Note: the PDK is modified. The flow below ran on ASAP7 with modified .lib files, in which the cells' delays, pin capacitances and power were randomly rescaled. The results are therefore not those of the original ASAP7. The other PDK files (.lef, .gds, wire RC) are unchanged.

## src/rtl/async_fifo_pkg.sv

```systemverilog
// Shared constants and types for the single-clock FIFO.
// Holds the parameter defaults, the derived address width and the status bundle.
package async_fifo_pkg;

  localparam int DATA_WIDTH_DEF = 8;
  localparam int FIFO_DEPTH_DEF = 8;
  localparam int ADDR_WIDTH_DEF = $clog2(FIFO_DEPTH_DEF);

  typedef struct packed {
    logic valid;
    logic overflow;
    logic underflow;
  } fifo_status_t;

  function automatic int addr_width(input int depth);
    return $clog2(depth);
  endfunction

endpackage

```

## src/rtl/fifo_mem.sv

```systemverilog
// FIFO storage: synchronous write port and registered read port.
// The read register clears on reset and holds its value when no read happens.
module fifo_mem
  import async_fifo_pkg::*;
#(
  parameter int DATA_WIDTH = DATA_WIDTH_DEF,
  parameter int DEPTH      = FIFO_DEPTH_DEF,
  parameter int ADDR_WIDTH = ADDR_WIDTH_DEF
) (
  input  logic                  clk,
  input  logic                  rst,
  input  logic                  we_i,
  input  logic [ADDR_WIDTH-1:0] waddr_i,
  input  logic [DATA_WIDTH-1:0] wdata_i,
  input  logic                  re_i,
  input  logic [ADDR_WIDTH-1:0] raddr_i,
  output logic [DATA_WIDTH-1:0] rdata_o
);

  logic [DATA_WIDTH-1:0] mem_q [DEPTH];
  logic [DATA_WIDTH-1:0] rdata_q;
  logic [DATA_WIDTH-1:0] rdata_d;

  // Storage is deliberately not reset.
  always_ff @(posedge clk) begin
    if (we_i) begin
      mem_q[waddr_i] <= wdata_i;
    end
  end

  always_comb begin
    rdata_d = rdata_q;
    if (re_i) begin
      rdata_d = mem_q[raddr_i];
    end
  end

  always_ff @(posedge clk) begin
    if (rst) begin
      rdata_q <= '0;
    end else begin
      rdata_q <= rdata_d;
    end
  end

  assign rdata_o = rdata_q;

endmodule

```

## src/rtl/async_fifo.sv

```systemverilog
// Single-clock FIFO with wrap-bit pointers and one-cycle read latency.
// Overflow and underflow are registered one-cycle strobes.
module async_fifo
  import async_fifo_pkg::*;
#(
  parameter int DATA_WIDTH = DATA_WIDTH_DEF,
  parameter int FIFO_DEPTH = FIFO_DEPTH_DEF
) (
  input  logic                  clk,
  input  logic                  rst,
  input  logic                  rd_en,
  input  logic                  wr_en,
  output logic [DATA_WIDTH-1:0] rdata,
  input  logic [DATA_WIDTH-1:0] wdata,
  output logic                  valid,
  output logic                  empty,
  output logic                  full,
  output logic                  overflow,
  output logic                  underflow
);

  localparam int AW = addr_width(FIFO_DEPTH);
  localparam logic [AW:0] PTR_ONE = {{AW{1'b0}}, 1'b1};

  logic [AW:0]  wptr_q;
  logic [AW:0]  wptr_d;
  logic [AW:0]  rptr_q;
  logic [AW:0]  rptr_d;
  logic         wr_acc;
  logic         rd_acc;
  fifo_status_t stat_q;
  fifo_status_t stat_d;

  assign empty = (wptr_q == rptr_q);
  assign full  = (wptr_q[AW-1:0] == rptr_q[AW-1:0]) &&
                 (wptr_q[AW] != rptr_q[AW]);

  // Acceptance uses the pre-edge flags, so read and write never conflict.
  always_comb begin
    wr_acc = wr_en & ~full;
    rd_acc = rd_en & ~empty;
    wptr_d = wptr_q;
    rptr_d = rptr_q;
    if (wr_acc) begin
      wptr_d = wptr_q + PTR_ONE;
    end
    if (rd_acc) begin
      rptr_d = rptr_q + PTR_ONE;
    end
    stat_d.valid     = rd_acc;
    stat_d.overflow  = wr_en & full;
    stat_d.underflow = rd_en & empty;
  end

  always_ff @(posedge clk) begin
    if (rst) begin
      wptr_q <= '0;
      rptr_q <= '0;
      stat_q <= '0;
    end else begin
      wptr_q <= wptr_d;
      rptr_q <= rptr_d;
      stat_q <= stat_d;
    end
  end

  assign valid     = stat_q.valid;
  assign overflow  = stat_q.overflow;
  assign underflow = stat_q.underflow;

  // Enables are masked with rst so unknown requests during reset are inert.
  fifo_mem #(
    .DATA_WIDTH (DATA_WIDTH),
    .DEPTH      (FIFO_DEPTH),
    .ADDR_WIDTH (AW)
  ) u_mem (
    .clk     (clk),
    .rst     (rst),
    .we_i    (wr_acc & ~rst),
    .waddr_i (wptr_q[AW-1:0]),
    .wdata_i (wdata),
    .re_i    (rd_acc & ~rst),
    .raddr_i (rptr_q[AW-1:0]),
    .rdata_o (rdata)
  );

endmodule

```

## config.mk

```make
export PLATFORM = asap7
export DESIGN_NAME = async_fifo
export DESIGN_NICKNAME = d
export VERILOG_FILES = /design/src/rtl/async_fifo_pkg.sv /design/src/rtl/fifo_mem.sv /design/src/rtl/async_fifo.sv
export SDC_FILE = /design/constraint.sdc
export NUM_CORES = 1
export LEC_CHECK = 0
export BC_NLDM_LIB_FILES = /design/modified/asap7sc7p5t_AO_RVT_FF_nldm_211120.lib /design/modified/asap7sc7p5t_INVBUF_RVT_FF_nldm_220122.lib /design/modified/asap7sc7p5t_OA_RVT_FF_nldm_211120.lib /design/modified/asap7sc7p5t_SIMPLE_RVT_FF_nldm_211120.lib /design/modified/asap7sc7p5t_SEQ_RVT_FF_nldm_220123.lib
export BUFFER_PORTS_ARGS = -buffer_cell BUFx2_ASAP7_75t_R
export CORE_MARGIN = 2
export CORE_UTILIZATION = 55
export CORNER = BC
export DETAILED_ROUTE_END_ITERATION = 12
export HOLD_SLACK_MARGIN = 8.0
export PLACE_DENSITY_LB_ADDON = 0.15
export SLEW_MARGIN = 10
export SYNTH_ARGS = -nofsm -noshare
export SYNTH_HDL_FRONTEND = slang
export SYNTH_SLANG_ARGS = --single-unit
```

## constraint.sdc

```tcl
# times in ps, capacitances in fF
create_clock -name clk -period 540 [get_ports clk]
set_input_delay 108 -clock clk [delete_from_list [all_inputs] [get_ports clk]]
set_output_delay 108 -clock clk [all_outputs]
set_load 1 [all_outputs]
```

## asap7_excerpts/config.mk

```make
# Excerpt of asap7/config.mk
# A value set with ?= is a default, which the design's own settings replace.
export DONT_USE_CELLS          = *x1p*_ASAP7* *xp*_ASAP7*
export DONT_USE_CELLS          += SDF* ICG*
export PLACE_DENSITY ?= 0.60
export MIN_ROUTING_LAYER       ?= M2
export MIN_CLK_ROUTING_LAYER   ?= M4
export MAX_ROUTING_LAYER       ?= M7
```

## asap7_excerpts/tech.lef

```lef
# Excerpt of asap7/lef/asap7_tech_1x_201209.lef
LAYER M2
  TYPE ROUTING ;
  DIRECTION HORIZONTAL ;
  WIDTH 0.018 ;
  PITCH 0.045 0.036 ;
END M2
LAYER M3
  TYPE ROUTING ;
  DIRECTION VERTICAL ;
  PITCH 0.036 ;
  WIDTH 0.018 ;
END M3
LAYER M4
  TYPE ROUTING ;
  DIRECTION HORIZONTAL ;
  PITCH 0.048 ;
  WIDTH 0.024 ;
END M4
LAYER M5
  TYPE ROUTING ;
  DIRECTION VERTICAL ;
  PITCH 0.048 ;
  WIDTH 0.024 ;
END M5
LAYER M6
  TYPE ROUTING ;
  DIRECTION HORIZONTAL ;
  PITCH 0.064 ;
  WIDTH 0.032 ;
END M6
LAYER M7
  TYPE ROUTING ;
  DIRECTION VERTICAL ;
  PITCH 0.064 ;
  WIDTH 0.032 ;
  TYPE ROUTING ;
  DIRECTION VERTICAL ;
END M7
# Excerpt of asap7/lef/asap7sc7p5t_28_R_1x_220121a.lef
SITE asap7sc7p5t
  CLASS CORE ;
  SIZE 0.054 BY 0.270 ;
END asap7sc7p5t
```

## asap7_excerpts/setRC.tcl

```tcl
# Excerpt of asap7/setRC.tcl
# Resistance in kohm and capacitance in fF, per um of wire. Final timing uses extracted values instead.
set_layer_rc -layer M2 -resistance 4.62311E-02 -capacitance 1.84542E-01
set_layer_rc -layer M3 -resistance 3.63251E-02 -capacitance 1.53955E-01
set_layer_rc -layer M4 -resistance 2.03083E-02 -capacitance 1.89434E-01
set_layer_rc -layer M5 -resistance 1.93005E-02 -capacitance 1.71593E-01
set_layer_rc -layer M6 -resistance 1.18619E-02 -capacitance 1.76146E-01
set_layer_rc -layer M7 -resistance 1.25311E-02 -capacitance 1.47030E-01
set_wire_rc -signal -resistance 3.23151E-02 -capacitance 1.73323E-01
set_wire_rc -clock -resistance 5.13971E-02 -capacitance 1.44549E-01
```

## asap7_excerpts/modified/cells.lib

```liberty
/* modified .lib: these are not the original PDK's values */
/* An excerpt, not the whole library; the values are the modified ones that the flow read. Cells:
   for some kinds of gate, the type with the most instances after synthesis of the first run. It
   also covers part of the worst setup path after synthesis of the first run. Delay tables are given
   for some arcs of that path, cut to the rows and columns near its slews and loads. The other
   tables are samples, cut to their first index points. All files have the units and conditions of
   the first. Everything else is left out. */
/* /design/modified/asap7sc7p5t_AO_RVT_FF_nldm_211120.lib (modified) */
library (asap7sc7p5t_AO_RVT_FF_nldm_211120) {
  delay_model : table_lookup;
  capacitive_load_unit (1,ff);
  leakage_power_unit : "1pW";
  time_unit : "1ps";
  voltage_unit : "1V";
  input_threshold_pct_fall : 50;
  input_threshold_pct_rise : 50;
  nom_voltage : 0.77;
  output_threshold_pct_fall : 50;
  output_threshold_pct_rise : 50;
  slew_lower_threshold_pct_fall : 10;
  slew_lower_threshold_pct_rise : 10;
  slew_upper_threshold_pct_fall : 90;
  slew_upper_threshold_pct_rise : 90;
  lu_table_template (delay_template_7x7_x1) {
    variable_1 : input_net_transition;
    variable_2 : total_output_net_capacitance;
  }
  cell (AO21x1_ASAP7_75t_R) {
    area : 0.08748;
    leakage_power () {
      value : 87.7562;
    }
    pin (Y) {
      direction : output;
      function : "(A1 * A2) + (B)";
      timing () {
        related_pin : "A2";
        timing_sense : positive_unate;
        timing_type : combinational;
        cell_fall (delay_template_7x7_x1) {
          index_1 ("40, 80, 160");
          index_2 ("0.72, 1.44");
          values ( \
            "25.4044, 28.111", \
            "31.8083, 34.6406", \
            "41.0122, 44.1282" \
          );
        }
      }
    }
    pin (A1) {
      direction : input;
      capacitance : 0.545607;
    }
    pin (A2) {
      direction : input;
      capacitance : 0.558072;
    }
    pin (B) {
      direction : input;
      capacitance : 0.558327;
    }
  }
}
/* /design/modified/asap7sc7p5t_INVBUF_RVT_FF_nldm_220122.lib (modified) */
library (asap7sc7p5t_INVBUF_RVT_FF_nldm_211120) {
  lu_table_template (delay_template_7x7_x1) {
    variable_1 : input_net_transition;
    variable_2 : total_output_net_capacitance;
  }
  cell (BUFx2_ASAP7_75t_R) {
    area : 0.0729;
    leakage_power () {
      value : 126.989;
    }
    pin (Y) {
      direction : output;
      function : "A";
      timing () {
        related_pin : "A";
        timing_sense : positive_unate;
        timing_type : combinational;
        cell_rise (delay_template_7x7_x1) {
          index_1 ("20, 40");
          index_2 ("1.44, 2.88, 5.76");
          values ( \
            "23.6086, 26.7723, 32.4209", \
            "28.7284, 31.9939, 37.6612" \
          );
        }
      }
    }
    pin (A) {
      direction : input;
      capacitance : 0.478945;
    }
  }
  cell (BUFx3_ASAP7_75t_R) {
    area : 0.08748;
    pin (Y) {
      direction : output;
      function : "A";
      timing () {
        related_pin : "A";
        timing_sense : positive_unate;
        timing_type : combinational;
        cell_fall (delay_template_7x7_x1) {
          index_1 ("5, 10, 20");
          index_2 ("2.88, 5.76");
          values ( \
            "19.0243, 22.7729", \
            "21.2531, 24.9924", \
            "25.5042, 29.2505" \
          );
        }
      }
    }
    pin (A) {
      direction : input;
      capacitance : 0.575616;
    }
  }
  cell (INVx1_ASAP7_75t_R) {
    area : 0.04374;
    leakage_power () {
      value : 30.6592;
    }
    pin (Y) {
      direction : output;
      function : "!A";
      timing () {
        related_pin : "A";
        timing_sense : negative_unate;
        timing_type : combinational;
        cell_rise (delay_template_7x7_x1) {
          index_1 ("10, 20, 40");
          index_2 ("0.72, 1.44, 2.88");
          values ( \
            "13.2261, 17.5448, 25.1764", \
            "17.3727, 23.1092, 32.1486", \
            "23.1652, 30.7724, 42.8814" \
          );
        }
      }
    }
    pin (A) {
      direction : input;
      capacitance : 0.690553;
    }
  }
}
/* /design/modified/asap7sc7p5t_OA_RVT_FF_nldm_211120.lib (modified) */
library (asap7sc7p5t_OA_RVT_FF_nldm_211120) {
  lu_table_template (delay_template_7x7_x1) {
    variable_1 : input_net_transition;
    variable_2 : total_output_net_capacitance;
  }
  power_lut_template (power_template_7x7_x1) {
    variable_1 : input_transition_time;
    variable_2 : total_output_net_capacitance;
  }
  cell (OA211x2_ASAP7_75t_R) {
    area : 0.11664;
    leakage_power () {
      value : 153.818;
    }
    pin (Y) {
      direction : output;
      function : "(A1 * B * C) + (A2 * B * C)";
      timing () {
        related_pin : "A1";
        timing_sense : positive_unate;
        timing_type : combinational;
        cell_rise (delay_template_7x7_x1) {
          index_1 ("5, 10, 20");
          index_2 ("1.44, 2.88");
          values ( \
            "21.1013, 24.2454", \
            "22.6488, 25.6886", \
            "25.6282, 28.7418" \
          );
        }
      }
      internal_power () {
        related_pin : "C";
        when : "(!A1 * A2 * B)";
        rise_power (power_template_7x7_x1) {
          index_1 ("5, 10, 20");
          index_2 ("1.44, 2.88");
          values ( \
            "0.118517, 0.121615", \
            "0.117418, 0.120411", \
            "0.116054, 0.118582" \
          );
        }
      }
    }
    pin (A1) {
      direction : input;
      capacitance : 0.465403;
    }
    pin (A2) {
      direction : input;
      capacitance : 0.49056;
    }
    pin (B) {
      direction : input;
      capacitance : 0.375835;
    }
    pin (C) {
      direction : input;
      capacitance : 0.384644;
    }
  }
}
/* /design/modified/asap7sc7p5t_SIMPLE_RVT_FF_nldm_211120.lib (modified) */
library (asap7sc7p5t_SIMPLE_RVT_FF_nldm_250407) {
  lu_table_template (delay_template_7x7) {
    variable_1 : input_net_transition;
    variable_2 : total_output_net_capacitance;
  }
  power_lut_template (power_template_7x7) {
    variable_1 : input_transition_time;
    variable_2 : total_output_net_capacitance;
  }
  cell (AND3x1_ASAP7_75t_R) {
    area : 0.08748;
    cell_leakage_power : 76.0891;
    leakage_power () {
      value : 76.0891;
    }
    pin (Y) {
      direction : output;
      function : "(A * B * C)";
      internal_power () {
        related_pin : "C";
        rise_power (power_template_7x7) {
          index_1 ("5, 10");
          index_2 ("0.72, 1.44");
          values ( \
            "0.199169, 0.204577", \
            "0.193296, 0.198646" \
          );
        }
      }
    }
    pin (A) {
      direction : input;
      capacitance : 0.463859;
    }
    pin (B) {
      direction : input;
      capacitance : 0.434837;
    }
    pin (C) {
      direction : input;
      capacitance : 0.458246;
    }
  }
  cell (AND5x1_ASAP7_75t_R) {
    area : 0.11664;
    pin (Y) {
      direction : output;
      function : "(A * B * C * D * E)";
      timing () {
        related_pin : "E";
        timing_sense : positive_unate;
        timing_type : combinational;
        cell_rise (delay_template_7x7) {
          index_1 ("20, 40");
          index_2 ("5.76, 11.52");
          values ( \
            "70.0585, 94.8794", \
            "72.398, 97.3036" \
          );
        }
      }
    }
    pin (A) {
      direction : input;
      capacitance : 0.401705;
    }
    pin (B) {
      direction : input;
      capacitance : 0.369938;
    }
    pin (C) {
      direction : input;
      capacitance : 0.368934;
    }
    pin (D) {
      direction : input;
      capacitance : 0.368706;
    }
    pin (E) {
      direction : input;
      capacitance : 0.397888;
    }
  }
  cell (NAND2x1_ASAP7_75t_R) {
    area : 0.08748;
    cell_leakage_power : 74.4833;
    leakage_power () {
      value : 74.4833;
    }
    pin (Y) {
      direction : output;
      function : "(!A) + (!B)";
      timing () {
        related_pin : "B";
        timing_sense : negative_unate;
        timing_type : combinational;
        cell_fall (delay_template_7x7) {
          index_1 ("40, 80, 160");
          index_2 ("2.88, 5.76");
          values ( \
            "24.1728, 35.2624", \
            "29.9774, 44.8114", \
            "36.1582, 56.0082" \
          );
        }
      }
    }
    pin (A) {
      direction : input;
      capacitance : 0.884764;
    }
    pin (B) {
      direction : input;
      capacitance : 0.886051;
    }
  }
  cell (NOR2x2_ASAP7_75t_R) {
    area : 0.1458;
    cell_leakage_power : 121.108;
    leakage_power () {
      value : 121.108;
    }
    pin (Y) {
      direction : output;
      function : "(!A * !B)";
      timing () {
        related_pin : "A";
        timing_sense : negative_unate;
        timing_type : combinational;
        cell_rise (delay_template_7x7) {
          index_1 ("5, 10, 20");
          index_2 ("1.44, 2.88");
          values ( \
            "12.3618, 15.8518", \
            "14.537, 18.1485", \
            "17.3459, 21.6659" \
          );
        }
      }
    }
    pin (A) {
      direction : input;
      capacitance : 1.58123;
    }
    pin (B) {
      direction : input;
      capacitance : 1.66993;
    }
  }
  cell (OR3x1_ASAP7_75t_R) {
    area : 0.08748;
    cell_leakage_power : 61.1576;
    leakage_power () {
      value : 61.1576;
    }
    pin (Y) {
      direction : output;
      function : "(A) + (B) + (C)";
      timing () {
        related_pin : "A";
        timing_sense : positive_unate;
        timing_type : combinational;
        cell_rise (delay_template_7x7) {
          index_1 ("5, 10, 20");
          index_2 ("0.72, 1.44, 2.88");
          values ( \
            "16.576, 20.0297, 26.5032", \
            "18.9111, 22.3692, 28.8551", \
            "22.1006, 25.6085, 32.1832" \
          );
        }
      }
    }
    pin (A) {
      direction : input;
      capacitance : 0.542567;
    }
    pin (B) {
      direction : input;
      capacitance : 0.508945;
    }
    pin (C) {
      direction : input;
      capacitance : 0.536402;
    }
  }
  cell (XOR2x2_ASAP7_75t_R) {
    area : 0.16038;
    cell_leakage_power : 266.547;
    leakage_power () {
      value : 266.547;
    }
    pin (Y) {
      direction : output;
      function : "(A * !B) + (!A * B)";
      timing () {
        related_pin : "A";
        timing_sense : non_unate;
        timing_type : combinational;
        cell_rise (delay_template_7x7) {
          index_1 ("5, 10, 20");
          index_2 ("1.44, 2.88, 5.76");
          values ( \
            "25.5833, 28.4465, 33.3205", \
            "27.2084, 30.0762, 34.9492", \
            "30.0346, 32.9048, 37.7809" \
          );
        }
      }
    }
    pin (A) {
      direction : input;
      capacitance : 0.836494;
    }
    pin (B) {
      direction : input;
      capacitance : 0.908662;
    }
  }
}
/* /design/modified/asap7sc7p5t_SEQ_RVT_FF_nldm_220123.lib (modified) */
library (asap7sc7p5t_SEQ_RVT_FF_nldm_220123) {
  lu_table_template (delay_template_7x7) {
    variable_1 : input_net_transition;
    variable_2 : total_output_net_capacitance;
  }
  power_lut_template (passive_power_template_7x1) {
    variable_1 : input_transition_time;
  }
  cell (DFFHQNx1_ASAP7_75t_R) {
    area : 0.2916;
    leakage_power () {
      value : 132.614;
    }
    pin (QN) {
      direction : output;
      function : "IQN";
      timing () {
        related_pin : "CLK";
        timing_sense : non_unate;
        timing_type : rising_edge;
        cell_rise (delay_template_7x7) {
          index_1 ("5, 10, 20");
          index_2 ("0.72, 1.44, 2.88");
          values ( \
            "40.5059, 44.5034, 51.0395", \
            "42.3934, 46.3432, 52.8866", \
            "45.47, 49.47, 56.0048" \
          );
        }
      }
    }
    pin (CLK) {
      direction : input;
      capacitance : 0.54811;
      internal_power () {
        when : "(!D * !QN)";
        fall_power (passive_power_template_7x1) {
          index_1 ("5, 10");
          values ( \
            "0.503657, 0.499592" \
          );
        }
      }
    }
    pin (D) {
      direction : input;
      capacitance : 0.652417;
    }
    ff (IQN,IQNN) {
      clocked_on : "CLK";
      next_state : "!D";
    }
  }
}
```

# results with the modified .lib
* Word level (Yosys, flattened, before mapping)
Memory sizes are Yosys's and may differ from the RTL's. A register that Yosys moved wholly into a read port is not among the register bits. Cells that the tools add are included.
Storage, ports and cells: bits in registers 11, bits in writable memories 64, bits of input ports 12, output and inout port bits 13, logic and storage cells 23, memories 1
Memories:
- u_mem.mem_q | words 8, bits a word 8, rd ports 1, clocked after memory_dff 1, write ports 1, RTL line fifo_mem.sv:20 | logic [DATA_WIDTH-1:0] mem_q [DEPTH];
Cells by class: add/subtract/negate cells 2, equal/unequal tests 3, mux-type cells 2, bitwise gates (word level) 9, reduce and logical (&&, ||, !) cells 1
Operators by type and width (number):
- 4-bit by 1-bit adder with 4-bit output (second input constant) | 2
- 1-bit AND | 6
- 4-bit == test | 1
- 3-bit == test | 1
- 1-bit NOT | 3
- 1-bit 2-to-1 mux | 2
- 1-bit logical AND | 1
- 1-bit != test | 1

* Depth between registers and ports, before layout
Gate-level depths: netlist of the first run.
word-level depth 7, mapped depth 7, gate-level depth less buffers 5

* Cells and area by module
From an unflattened synthesis of the first run, not the netlist that was laid out.
Unflattened totals: cells, all modules 418, area total of the unflattened synthesis 56.498 µm²
Modules (own cells, without submodules):
- fifo_mem | instances 1, cells an instance 349, area each 48.231 µm², sequential area each 20.995 µm²
- async_fifo | instances 1, cells an instance 69, area each 8.267 µm², sequential area each 3.208 µm²

* Worst setup path after synthesis of the first run
No wires, ideal clock.
path kind input-to-reg, from input rst, to memory u_mem.mem_q[1][0] in the netlist's numbering, library setup time 12.3 ps, arrival 300.8 ps, required time 527.7 ps, path slack 226.9 ps, stages 6, path buffers 2, cells stage by stage BUFx3 > INVx1 > BUFx2 > AND5x1 > NAND2x1 > AO21x1
On the way: word-level cells in the longest chain between the ends 4
RTL lines:
- from (decl) | RTL line async_fifo.sv:10 | input logic rst,
- 1-bit NOT | RTL line async_fifo.sv:79 | .we_i (wr_acc & ~rst),
- 1-bit AND | RTL line async_fifo.sv:79
- 1-bit 2-to-1 mux | RTL line fifo_mem.sv:26 | if (we_i) begin
- 1-bit 2-to-1 mux (implied by the code) | RTL line fifo_mem.sv:27 | mem_q[waddr_i] <= wdata_i;
- to (decl) | RTL line fifo_mem.sv:20
Every way passes these cells.

* Worst setup path after layout of the first run
from register rptr_q[2], to output empty
On the way: word-level cells in the longest chain between the ends 1
RTL lines:
- from (decl) | RTL line async_fifo.sv:27 | logic [AW:0] rptr_q;
- from (signal assigned) | RTL line async_fifo.sv:62 | rptr_q <= rptr_d;
- 4-bit == test | RTL line async_fifo.sv:34 | assign empty = (wptr_q == rptr_q);
- to (decl) | RTL line async_fifo.sv:16 | output logic empty,
Every way passes these cells.

* Use of the excerpt's cells after synthesis of the first run
Cells by type:
- INVx1 | number 85, area of all instances 3.718 µm²
- DFFHQNx1 | number 83, area of all instances 24.203 µm²
- AND3x1 | number 46, area of all instances 4.024 µm²
- AO21x1 | number 45, area of all instances 3.937 µm²
- OR3x1 | number 43, area of all instances 3.762 µm²
- OA211x2 | number 41, area of all instances 4.782 µm²
- NAND2x1 | number 39, area of all instances 3.412 µm²
- BUFx2 | number 23, area of all instances 1.677 µm²
- AND5x1 | number 6, area of all instances 0.700 µm²
- BUFx3 | number 5, area of all instances 0.437 µm²
- XOR2x2 | number 4, area of all instances 0.642 µm²
- NOR2x2 | number 3, area of all instances 0.437 µm²
- types not in the excerpt (14) | number 55, area of all instances 7.057 µm²
- total | number 478, area of all instances 58.787 µm²

* Slew, load and delay along the worst setup path after synthesis of the first run
No wires, ideal clock.
Start of the path: path kind input-to-reg, input arrival 108.0 ps
Arc by arc:
- BUFx3 | arc A to Y, edge in and out fall to fall, input slew 0.0 ps, output load 4.84 fF, arc delay 19.4 ps, arrival at the output 127.4 ps
- INVx1 | arc A to Y, edge in and out fall to rise, input slew 15.6 ps, output load 1.27 fF, arc delay 19.5 ps, arrival at the output 146.8 ps
- BUFx2 | arc A to Y, edge in and out rise to rise, input slew 23.8 ps, output load 4.04 fF, arc delay 30.1 ps, arrival at the output 176.9 ps
- AND5x1 | arc E to Y, edge in and out rise to rise, input slew 21.2 ps, output load 4.55 fF, arc delay 65.0 ps, arrival at the output 241.9 ps
- NAND2x1 | arc B to Y, edge in and out rise to fall, input slew 53.8 ps, output load 4.46 fF, arc delay 33.0 ps, arrival at the output 274.9 ps
- AO21x1 | arc A2 to Y, edge in and out fall to fall, input slew 44.7 ps, output load 0.65 fF, arc delay 25.9 ps, arrival at the output 300.8 ps
At the end point: arrival 300.8 ps, required time 527.7 ps, path slack 226.9 ps

# results with the modified .lib
==> metrics.md, run 1 <==
| Metric | Value |
|---|---|
| Result of the run | completed |
| Dpl ws | 146.4 ps |
| Count of unresolved DRC violations after routing | 0 |
| Core Box Area | around 100 µm² |
| Arrival time at the worst endpoint | 347 ps |
| CP Data Required Time | between 400 and 500 ps |
| Critical path's top delay family | flip-flops |
| Clock-pin slew reported for the worst setup and hold paths after clock tree synthesis | 40 ps |
| Post-DR wirelength/cell | about 2.1 µm |
| Layout-stage area growth over the synthesis result | 4.290% |
| Class of the tightest hold or removal check | flop to flop |
| First-pass GRT wire length | 1.877 mm |
| Via density | roughly 7.3 |
| Post-CTS Hold Buffers | 0 |
| Initial Util | 57.35% |
| Clock tree buffer depth | 2 |
| Via count of the first global-routing pass | between 3k and 4k |
| Critical path cell sequence | XOR2x2 -> OR4x1 -> INVx5 -> BUFx2 |
| Die Y | 14.34 µm |
| Grt ovf | 0 |
| Total routing usage reported by global routing | roughly 7.1% |
| Clock sink total | 83 |
| Number of setup violations in the final report | 0 |
| Distinct cell type count of the synthesized netlist | 26 |
| Upper clock frequency limit | 2198 MHz |
| Critical-path cell with the highest stage delay | DFFHQNx1_ASAP7_75t_R |
| Category of the worst setup path launch point | flop |
| Areal power density over the cells | roughly 7300 mW/mm² |
| Static leakage | roughly 40 nW |
| Worst reg2reg startpoint | rptr_q[2] |
| Peak supply drop | roughly 0.0033 V |
| Leading cell types in the layout, fill and taps excluded | INVx1_ASAP7_75t_R, DFFHQNx1_ASAP7_75t_R, AND3x1_ASAP7_75t_R |
| Largest driver fanout on the critical path | 20 |
| Die area | 205.6 µm² |
| CTS resizes | 0 |
| Synthesized area per cell | 0.1230 µm² |
| Number of violations of the max-capacitance limit | 0 |
| Nature of the critical path endpoint | output pin |
| Detail Placement HPWL | just over 800 µm |
| Critical path buffers and inverters | 2 |
| Final worst path period share | a little over four fifths |
| Post-synthesis register bit count | 83 |
| Final TNS setup | 0 ps |
| Remaining antenna violation count | 0 |
| Most common cell after layout, fill and taps aside | INVx1_ASAP7_75t_R |
| Fillcell total | 571 |
| Number of port buffers | 24 |
| Pin count of the biggest net entering global routing | 67 |
| Antenna diode count | 0 |
| Slew @ Worst Pin | 198.7 ps |
| Worst max-slew margin expressed relative to the limit | between 30% and 40% |
| Synthesized instance count | 478 |
| Worst hold slack across all endpoints | 63.08 ps |
| Startpoint of the tightest hold check path | u_mem.mem_q[5][2] |
| Post-route minimum period | approximately 450 ps |
| RSZ-0062 raised after global routing | no |
| Number of max-slew violations in the final report | 0 |
| CTS H-tree lvls | 3 |
| Sum of internal, switching and leakage power | 445.2 µW |
| Net count, final | 496 |
| Critical Path Start | rptr_q[2] |
| Number of clock buffers inserted by TritonCTS | 9 |
| Die X-Extent | about 14 µm |
| RePlAce Congestion | 0.5681 |
| Final critical-path setup slack | approximately 85 ps |
| Clock tree from TritonCTS | built |
| Source-to-sink clock delay at the later pin of the worst-skew pair | slightly below 70 ps |
| Number of core rows | 37 |
| Detailed-route wire length | between 1 and 1.5 mm |
| Length of the first detailed-routing pass in iterations | 4 |
| IO Count | 25 |
| Yosys warns | 1 |
| Share of final-layout standard cells stronger than drive strength 1 | 26.23% |
| Net count after synthesis | between 400 and 500 |
| Iter 0 DRT Violations | approximately 110 |
| Number of setup buffers added after CTS | 0 |
| Setup clock skew after layout | 6.072 ps |
| Root Buffer Master | BUFx2_ASAP7_75t_R |
| Sequential share of the synthesized area | between 40% and 50% |
| Total vias in the final route | between 4k and 5k |
| Critical setup path kind | flop to output pin |
| Largest stage delay on the critical path | 93 ps |
| Summed instance area of the synthesized netlist | 58.79 µm² |
| Number of failing hold endpoints at the final stage | 0 |
[logic make-up after synthesis]
logic type | Yosys count | synth area share (%)
compound gates | 123 | 23.16
flops | 83 | 41.17
simple gates | 148 | 22.89
buf+inv | 119 | 11.41
xor+xnor | 5 | 1.364
[synth_stat cells]
cell type	count	area, µm²
AND2x2_ASAP7_75t_R	1	0.08748
AND3x1_ASAP7_75t_R	46	4.024
AND5x1_ASAP7_75t_R	6	0.6998
AO21x1_ASAP7_75t_R	45	3.937
AO22x1_ASAP7_75t_R	1	0.1312
AO31x2_ASAP7_75t_R	8	1.866
AOI21x1_ASAP7_75t_R	1	0.1166
BUFx12f_ASAP7_75t_R	1	0.2624
BUFx2_ASAP7_75t_R	23	1.677
BUFx3_ASAP7_75t_R	5	0.4374
BUFx6f_ASAP7_75t_R	3	0.4374
DFFHQNx1_ASAP7_75t_R	83	24.20
INVx1_ASAP7_75t_R	85	3.718
INVx3_ASAP7_75t_R	1	0.07290
INVx5_ASAP7_75t_R	1	0.1021
NAND2x1_ASAP7_75t_R	39	3.412
NOR2x1_ASAP7_75t_R	3	0.2624
NOR2x2_ASAP7_75t_R	3	0.4374
OA211x2_ASAP7_75t_R	41	4.782
OA21x2_ASAP7_75t_R	25	2.552
OAI21x1_ASAP7_75t_R	2	0.2333
OR3x1_ASAP7_75t_R	43	3.762
OR4x1_ASAP7_75t_R	3	0.3062
OR5x1_ASAP7_75t_R	4	0.4666
XNOR2x2_ASAP7_75t_R	1	0.1604
XOR2x2_ASAP7_75t_R	4	0.6415
[path summary, 6_finish.rpt]
kind                  endpoint  slack (ps)  depth (start not counted)
max                      empty          85                          4
min          u_mem.mem_q[5][2]          63                          2
max reg2reg  u_mem.mem_q[0][6]         177                          5
min reg2reg  u_mem.mem_q[5][2]          63                          2
[routing by layer]
metal | wire (µm) | share of wire, % | vias to the layer above | GRT usage [%]
M7 | 0 | 0 | - | 0
M6 | 0 | 0 | 0 | 0
M5 | 17 | 1.4 | 0 | 1.330
M4 | 142 | 12 | 19 | 2.959
M3 | 551 | 46 | 295 | 12.95
M2 | 481 | 40 | 2156 | 17.22
M1 | - | - | 1627 | -
[power breakdown]
group          switching (mW)  internal, mW
Clock                  0.0795        0.0314
Combinational          0.0637        0.0488
Sequential             0.0194         0.202
[stage by stage]
| stage | util [%] | std cells | area, µm² |
|---|---|---|---|
| after floorplan | - | 478 | 58.79 |
| after global placement | 58.69 | 547 | 60.16 |
| after detailed placement | 58.69 | 547 | 60.16 |
| after CTS | 59.82 | 562 | 61.31 |
| after global routing | 59.82 | 562 | 61.31 |
| final | 59.82 | 562 | 61.31 |
[layout make-up]
class,instances,area [µm²],area share [%]
multi-input cells,276,27.88,45.47
flip-flops and latches,83,24.22,39.50
inverters,87,3.893,6.350
well taps,74,2.158,3.520
repair buffers,27,2.012,3.282
clock buffers,12,0.9769,1.593
clock inverters,3,0.1750,0.2854
[flip-flops by register name, indices dropped and copies added, names as in the netlist]
signal and count:
underflow 1, wptr_q 4, u_mem.rdata_o 8, rptr_q 4
u_mem.mem_q 64, valid 1, overflow 1
[worst register-to-register path, stage by stage (launching register included)]
cell	delay (ps)
DFFHQNx1_ASAP7_75t_R	93
XOR2x2_ASAP7_75t_R	45
OR4x1_ASAP7_75t_R	56
BUFx3_ASAP7_75t_R	58
NAND2x1_ASAP7_75t_R	71
AO21x1_ASAP7_75t_R	27
Power figures use the tool's default switching activity.
==> run 2, diff against run 1 <==
==> constraint.sdc (replaced) <==
# times in ps, capacitances in fF
create_clock -name clk -period 470 [get_ports clk]
set_input_delay 94 -clock clk [delete_from_list [all_inputs] [get_ports clk]]
set_output_delay 94 -clock clk [all_outputs]
set_load 1 [all_outputs]
# results with the modified .lib
==> run 2 against run 1 <==
Compared with the run above: non-clock buffer count up 1; flip-flop and latch count unchanged; worst setup slack worse by 52 ps; clock power grew 48%; critical path depth did not move; worst hold slack got worse by 7.3 ps; core utilization is 0.71 points higher; sequential power is 15% higher; critical endpoint unchanged.
==> metrics.md, run 2 (synthesized netlist as in run 1, its figures left out) <==
| Metric | Value |
|---|---|
| Result of the run | completed |
| Setup clock skew after layout | 5.437 ps (-0.6349 ps) |
| Via count of the first global-routing pass | 3653 (+0.55%) |
| Areal power density over the cells | 8866 mW/mm² (+22%) |
| Critical-path cell with the highest stage delay | DFFHQNx1_ASAP7_75t_R |
| Utilization of the core after routing | 60.53% (+0.71 points) |
| RSZ-0062 raised after global routing | no |
| Via density | 7.397 (+1.5%) |
| CTS H-tree lvls | 3 (unchanged) |
| Number of violations of the max-capacitance limit | 0 (unchanged) |
| Peak supply drop | 0.002820 V (-15%) |
| Initial Util | 57.35% (unchanged) |
| Largest stage delay on the critical path | 88 ps (-5 ps) |
| Detail Placement HPWL | 806.7 µm (-1.2%) |
| Count of unresolved DRC violations after routing | 0 (unchanged) |
| Die area | 205.6 µm² (unchanged) |
| Fillcell total | 562 (-1.6%) |
| Final TNS setup | 0 ps (unchanged) |
| Number of setup buffers added after CTS | 0 (unchanged) |
| Core Box Area | 102.5 µm² (unchanged) |
| Leading cell types in the layout, fill and taps excluded | INVx1_ASAP7_75t_R, DFFHQNx1_ASAP7_75t_R, AND3x1_ASAP7_75t_R |
| Number of core rows | 37 (unchanged) |
| Area taken by flip-flops and latches | 24.22 µm² (unchanged) |
| Number of setup violations in the final report | 0 (unchanged) |
| Post-route minimum period | ~440 ps |
| IO Count | 25 (unchanged) |
| Clock tree from TritonCTS | built |
| CTS resizes | 0 (unchanged) |
| Worst hold slack across all endpoints | 55.82 ps (-7.257 ps) |
| Critical path buffers and inverters | 2 (unchanged) |
| Detailed-route wire length | 1.190 mm (-0.17%) |
| Max reg flops | 64 (unchanged) |
| Total vias in the final route | 4172 (+1.8%) |
| Number of failing hold endpoints at the final stage | 0 (unchanged) |
| Net count, final | 497 (+0.20%) |
| Post-DR wirelength/cell | 2.110 µm (-0.52%) |
| CP Data Required Time | 376 ps (-56 ps) |
| Pin count of the biggest net entering global routing | 67 (unchanged) |
| Slew @ Worst Pin | 189.7 ps (-8.968 ps) |
| Total cell area at the placement stage | 60.24 µm² (+0.15%) |
| Area of the multi-input gates | 27.88 µm² (unchanged) |
| RePlAce Congestion | 0.5772 (+1.6%) |
| Number of port buffers | 24 (unchanged) |
| Critical path's top delay family | flip-flops |
| First-pass GRT wire length | 1.873 mm (-0.21%) |
| Clock sink total | 83 (unchanged) |
| Number of clock buffers inserted by TritonCTS | 9 (unchanged) |
| Length of the first detailed-routing pass in iterations | 4 (unchanged) |
| Largest driver fanout on the critical path | 13 (-35%) |
| Antenna diode count | 0 (unchanged) |
| Number of max-slew violations in the final report | 0 (unchanged) |
| Clock-pin slew reported for the worst setup and hold paths after clock tree synthesis | 41 ps (about the same) |
| Remaining antenna violation count | 0 (unchanged) |
| Die Y | 14.34 µm (unchanged) |
| Die X-Extent | 14.34 µm (unchanged) |
| Root Buffer Master | BUFx2_ASAP7_75t_R |
| Critical path cell sequence | XOR2x2 -> OR4x1 -> INVx5 -> BUFx2 |
| Static leakage | 41.32 nW (+3.2%) |
| Final design area excluding fillers | 62.04 µm² (+1.2%) |
| Share of final-layout standard cells stronger than drive strength 1 | 26.53% (+0.30 points) |
| Arrival time at the worst endpoint | 343 ps (-4 ps) |
| Iter 0 DRT Violations | 123 (+7.9%) |
| Category of the worst setup path launch point | flop |
| Layout-stage area growth over the synthesis result | 5.530% |
| Class of the tightest hold or removal check | primary input to flop |
| Total routing usage reported by global routing | 6.924% (-0.13 points) |
| Critical setup path kind | flop to output pin |
| Post-CTS Hold Buffers | 0 (unchanged) |
| Clock tree buffer depth | 2 (unchanged) |
| Upper clock frequency limit | 2289 MHz |
| Most flop-heavy register | u_mem.mem_q |
| Source-to-sink clock delay at the later pin of the worst-skew pair | 66 ps (-3 ps) |
| Final worst path period share | between 90% and 100% |
| Grt ovf | 0 (unchanged) |
| Most common cell after layout, fill and taps aside | INVx1_ASAP7_75t_R |
| Worst max-slew margin expressed relative to the limit | 40.72% (+2.8 points) |
| Nature of the critical path endpoint | output pin |
run 2: layout make-up:
cell class	instances	area share, %
Tap cell	74	3.478
Clock buffer	16	2.891
Timing Repair Buffer	28	3.384
Inverter	87	6.275
Multi-Input combinational cell	276	44.94
Sequential cell	83	39.04
run 2: worst paths after layout:
kind | startpoint | to | slack (ps) | cells after the start
worst max-delay path | rptr_q[1] | empty | 33 | 4
worst min-delay path | rst | rptr_q[1] | 56 | 3
worst max register to register | rptr_q[1] | u_mem.mem_q[0][1] | 98 | 5
worst min register to register | u_mem.mem_q[5][0] | u_mem.mem_q[5][0] | 63 | 2
run 2: power breakdown:
part / internal, mW / switching (mW)
clock network: 0.0736 / 0.0906
registers: 0.232 / 0.0221
logic: 0.0559 / 0.0754
run 2: worst register-to-register path: cells and delay by family (launching register included):
kind / cells / stage delay [ps]
xor gates and xnor gates: 1 / 42
DFF: 1 / 88
AOI/OAI and AO/OA: 1 / 28
buffers and inverters: 1 / 52
and+or+nand+nor: 2 / 149
run 2: metrics by stage:
step           setup slack (ps)  std cells  power [mW]
2_1_floorplan             170.9        478      0.3680
3_3_place_gp              97.71        548      0.3898
3_5_place_dp              93.72        548      0.3912
4_1_cts                   34.16        564      0.5505
5_1_grt                   22.79        564      0.5698
6_report                  33.15        564      0.5500
run 2: per-layer routing:
metal	vias up	track usage (%)	wire length (µm)	part of all wire (%)
M1	1630	-	-	-
M7	-	0	0	0
M4	17	1.904	120	10
M6	0	0	0	0
M5	0	1.484	16	1.3
M3	263	12.81	541	45
M2	2262	17.54	511	43
==> run 3, diff against run 2 <==
--- a/config.mk
+++ b/config.mk
@@ -6,11 +6,11 @@
 export NUM_CORES = 1
 export LEC_CHECK = 0
 export BC_NLDM_LIB_FILES = /design/modified/asap7sc7p5t_AO_RVT_FF_nldm_211120.lib /design/modified/asap7sc7p5t_INVBUF_RVT_FF_nldm_220122.lib /design/modified/asap7sc7p5t_OA_RVT_FF_nldm_211120.lib /design/modified/asap7sc7p5t_SIMPLE_RVT_FF_nldm_211120.lib /design/modified/asap7sc7p5t_SEQ_RVT_FF_nldm_220123.lib
-export BUFFER_PORTS_ARGS = -buffer_cell BUFx2_ASAP7_75t_R
 export CORE_MARGIN = 2
 export CORE_UTILIZATION = 55
 export CORNER = BC
 export DETAILED_ROUTE_END_ITERATION = 12
+export DONT_BUFFER_PORTS = 1
 export HOLD_SLACK_MARGIN = 8.0
 export PLACE_DENSITY_LB_ADDON = 0.15
 export SLEW_MARGIN = 10
# results with the modified .lib
==> run 3 against run 2 <==
Compared with the run above: cell count decreased by 4.4%; sequential power about the same; worst setup slack improved by 18 ps; worst hold slack got worse by 33 ps; power increased by 1.8%; count of clock-buffer cells in the layout decreased by 4; global-route usage increased by 0.12 points; sequential share of layout area increased by 1.0 points; combinational power decreased by 7%; final area decreased by 2.6%; largest cell class unchanged.
==> metrics.md, run 3 (synthesized netlist as in run 1, its figures left out) <==
| Metric | Value |
|---|---|
| Result of the run | completed |
| Post-CTS Hold Buffers | 0 (unchanged) |
| Number of setup violations in the final report | 0 (unchanged) |
| Cell total after placement | 523 (-4.6%) |
| Max reg flops | 64 (unchanged) |
| Number of max-slew violations in the final report | 0 (unchanged) |
| Die X-Extent | 14.34 µm (unchanged) |
| Peak supply drop | 0.003209 V (+14%) |
| Initial Util | 57.35% (unchanged) |
| Areal power density over the cells | 9270 mW/mm² (+4.6%) |
| Critical Path Start | rptr_q[1] |
| Critical setup path kind | flop to output pin |
| Arrival time at the worst endpoint | 324 ps (-18 ps) |
| Largest driver fanout on the critical path | 34 (+21) |
| Net count, final | 472 (-5.0%) |
| Iter 0 DRT Violations | 167 (+36%) |
| Startpoint of the tightest hold check path | wdata[2] |
| Number of failing hold endpoints at the final stage | 0 (unchanged) |
| Detailed-routed wire length on M4 | 161 µm (+34%) |
| Clock sink total | 83 (unchanged) |
| Slew @ Worst Pin | 220.6 ps (+30.93 ps) |
| Antenna diode count | 0 (unchanged) |
| Total routing usage reported by global routing | 7.046% (+0.12 points) |
| Length of the first detailed-routing pass in iterations | 4 (unchanged) |
| Number of core rows | 37 (unchanged) |
| Die Y | 14.34 µm (unchanged) |
| Source-to-sink clock delay at the later pin of the worst-skew pair | 68 ps (+2 ps) |
| Post-route minimum period | 418.5 ps (-18.39 ps) |
| Post-DR wirelength/cell | 2.234 µm (+5.9%) |
| Dpl ws | 125.5 ps (+31.80 ps) |
| Final TNS setup | 0 ps (unchanged) |
| CTS resizes | 0 (unchanged) |
| Nature of the critical path endpoint | output pin |
| Detail Placement HPWL | 812.7 µm (+0.74%) |
| Layout-stage area growth over the synthesis result | 2.777% |
| Worst reg2reg startpoint | rptr_q[1] |
| Count of unresolved DRC violations after routing | 0 (unchanged) |
| M3 WL post-DR | 526 µm (-2.8%) |
| Number of violations of the max-capacitance limit | 0 (unchanged) |
| Number of clock buffers inserted by TritonCTS | 9 (unchanged) |
| CP Data Required Time | 376 ps (about the same) |
| Non-filler cells, final | 539 (-4.4%) |
| Share of final-layout standard cells stronger than drive strength 1 | 22.58% (-3.9 points) |
| Worst max-slew margin expressed relative to the limit | 31.06% (-9.7 points) |
| Most flop-heavy register | u_mem.mem_q |
| Via count of the first global-routing pass | 3574 (-2.2%) |
| Final critical-path setup slack | 51.54 ps (+18.39 ps) |
| Root Buffer Master | BUFx2_ASAP7_75t_R |
| CTS H-tree lvls | 3 (unchanged) |
| Setup clock skew after layout | 6.409 ps (+0.9716 ps) |
| Detailed-route wire length | 1.204 mm (+1.2%) |
| Clock tree from TritonCTS | built |
| First-pass GRT wire length | 1.889 mm (+0.85%) |
| Routed M2 length | 491 µm (-3.9%) |
| Clock tree buffer depth | 2 (unchanged) |
| Number of setup buffers added after CTS | 0 (unchanged) |
| Pin count of the biggest net entering global routing | 67 (unchanged) |
| Clock-pin slew reported for the worst setup and hold paths after clock tree synthesis | 49 ps (+8 ps) |
| IO Count | 25 (unchanged) |
| Via density | 7.557 (+2.2%) |
| Final worst path period share | 89.03% (-3.9 points) |
| Grt ovf | 0 (unchanged) |
| Leading cell types in the layout, fill and taps excluded | INVx1_ASAP7_75t_R, DFFHQNx1_ASAP7_75t_R, AND3x1_ASAP7_75t_R |
| Class of the tightest hold or removal check | primary input to flop |
| Core Box Area | 102.5 µm² (unchanged) |
| Static leakage | 39.58 nW (-4.2%) |
| Most common cell after layout, fill and taps aside | INVx1_ASAP7_75t_R |
| RePlAce Congestion | 0.5836 (+1.1%) |
| Upper clock frequency limit | 2390 MHz (+4.4%) |
| Sum of internal, switching and leakage power | 560.1 µW (+1.8%) |
| Die area | 205.6 µm² (unchanged) |
| RSZ-0062 raised after global routing | no |
| Remaining antenna violation count | 0 (unchanged) |
| Total vias in the final route | 4073 (-2.4%) |
| Number of port buffers | 0 (-100%) |
| Category of the worst setup path launch point | flop |
[run 3: through the flow]
step | util (%) | hold WS, ps | area, µm²
global route | 58.95 | 17.41 | 60.42
detailed placement | 56.98 | 60.34 | 58.41
CTS | 58.95 | 22.59 | 60.42
global placement | 56.98 | 60.90 | 58.41
floorplan | - | 59.19 | 58.79
finish | 58.95 | 22.37 | 60.42
[run 3: layer usage]
layer / global-route usage [%] / part of all wire, % / vias to the layer above
M1: - / - / 1580
M2: 17.89 / 41 / 2170
M3: 12.23 / 44 / 306
M4: 2.695 / 13 / 17
M5: 1.735 / 2.0 / 0
M6: 0 / 0 / 0
M7: 0 / 0 / -
[run 3: power breakdown]
part / switching [mW] / internal [mW]
clock: 0.103 / 0.0806
combinational: 0.0700 / 0.0516
sequential: 0.0219 / 0.233
total: 0.195 / 0.365
[run 3: path summary, 6_finish.rpt]
kind / end / slack, ps / depth (start not counted)
setup / recovery: full / 52 / 3
hold / removal: u_mem.mem_q[4][2] / 22 / 1
setup reg to reg: u_mem.mem_q[0][7] / 117 / 5
hold reg to reg: u_mem.mem_q[7][0] / 63 / 2
[run 3: final cells by class]
cell class              instances  area (µm²)
clock buffers                  12       1.677
clock inverters                 4      0.3353
fillers                       556       42.08
inverters                      87       3.893
multi-input cells             276       27.88
flip-flops and latches         83       24.22
well taps                      74       2.158
repair buffers                  3      0.2624
[run 3: worst max-delay path, cell delays in order (launching register included)]
cell and delay, ps:
DFFHQNx1_ASAP7_75t_R 84, XOR2x2_ASAP7_75t_R 39, OR4x1_ASAP7_75t_R 56, INVx3_ASAP7_75t_R 72
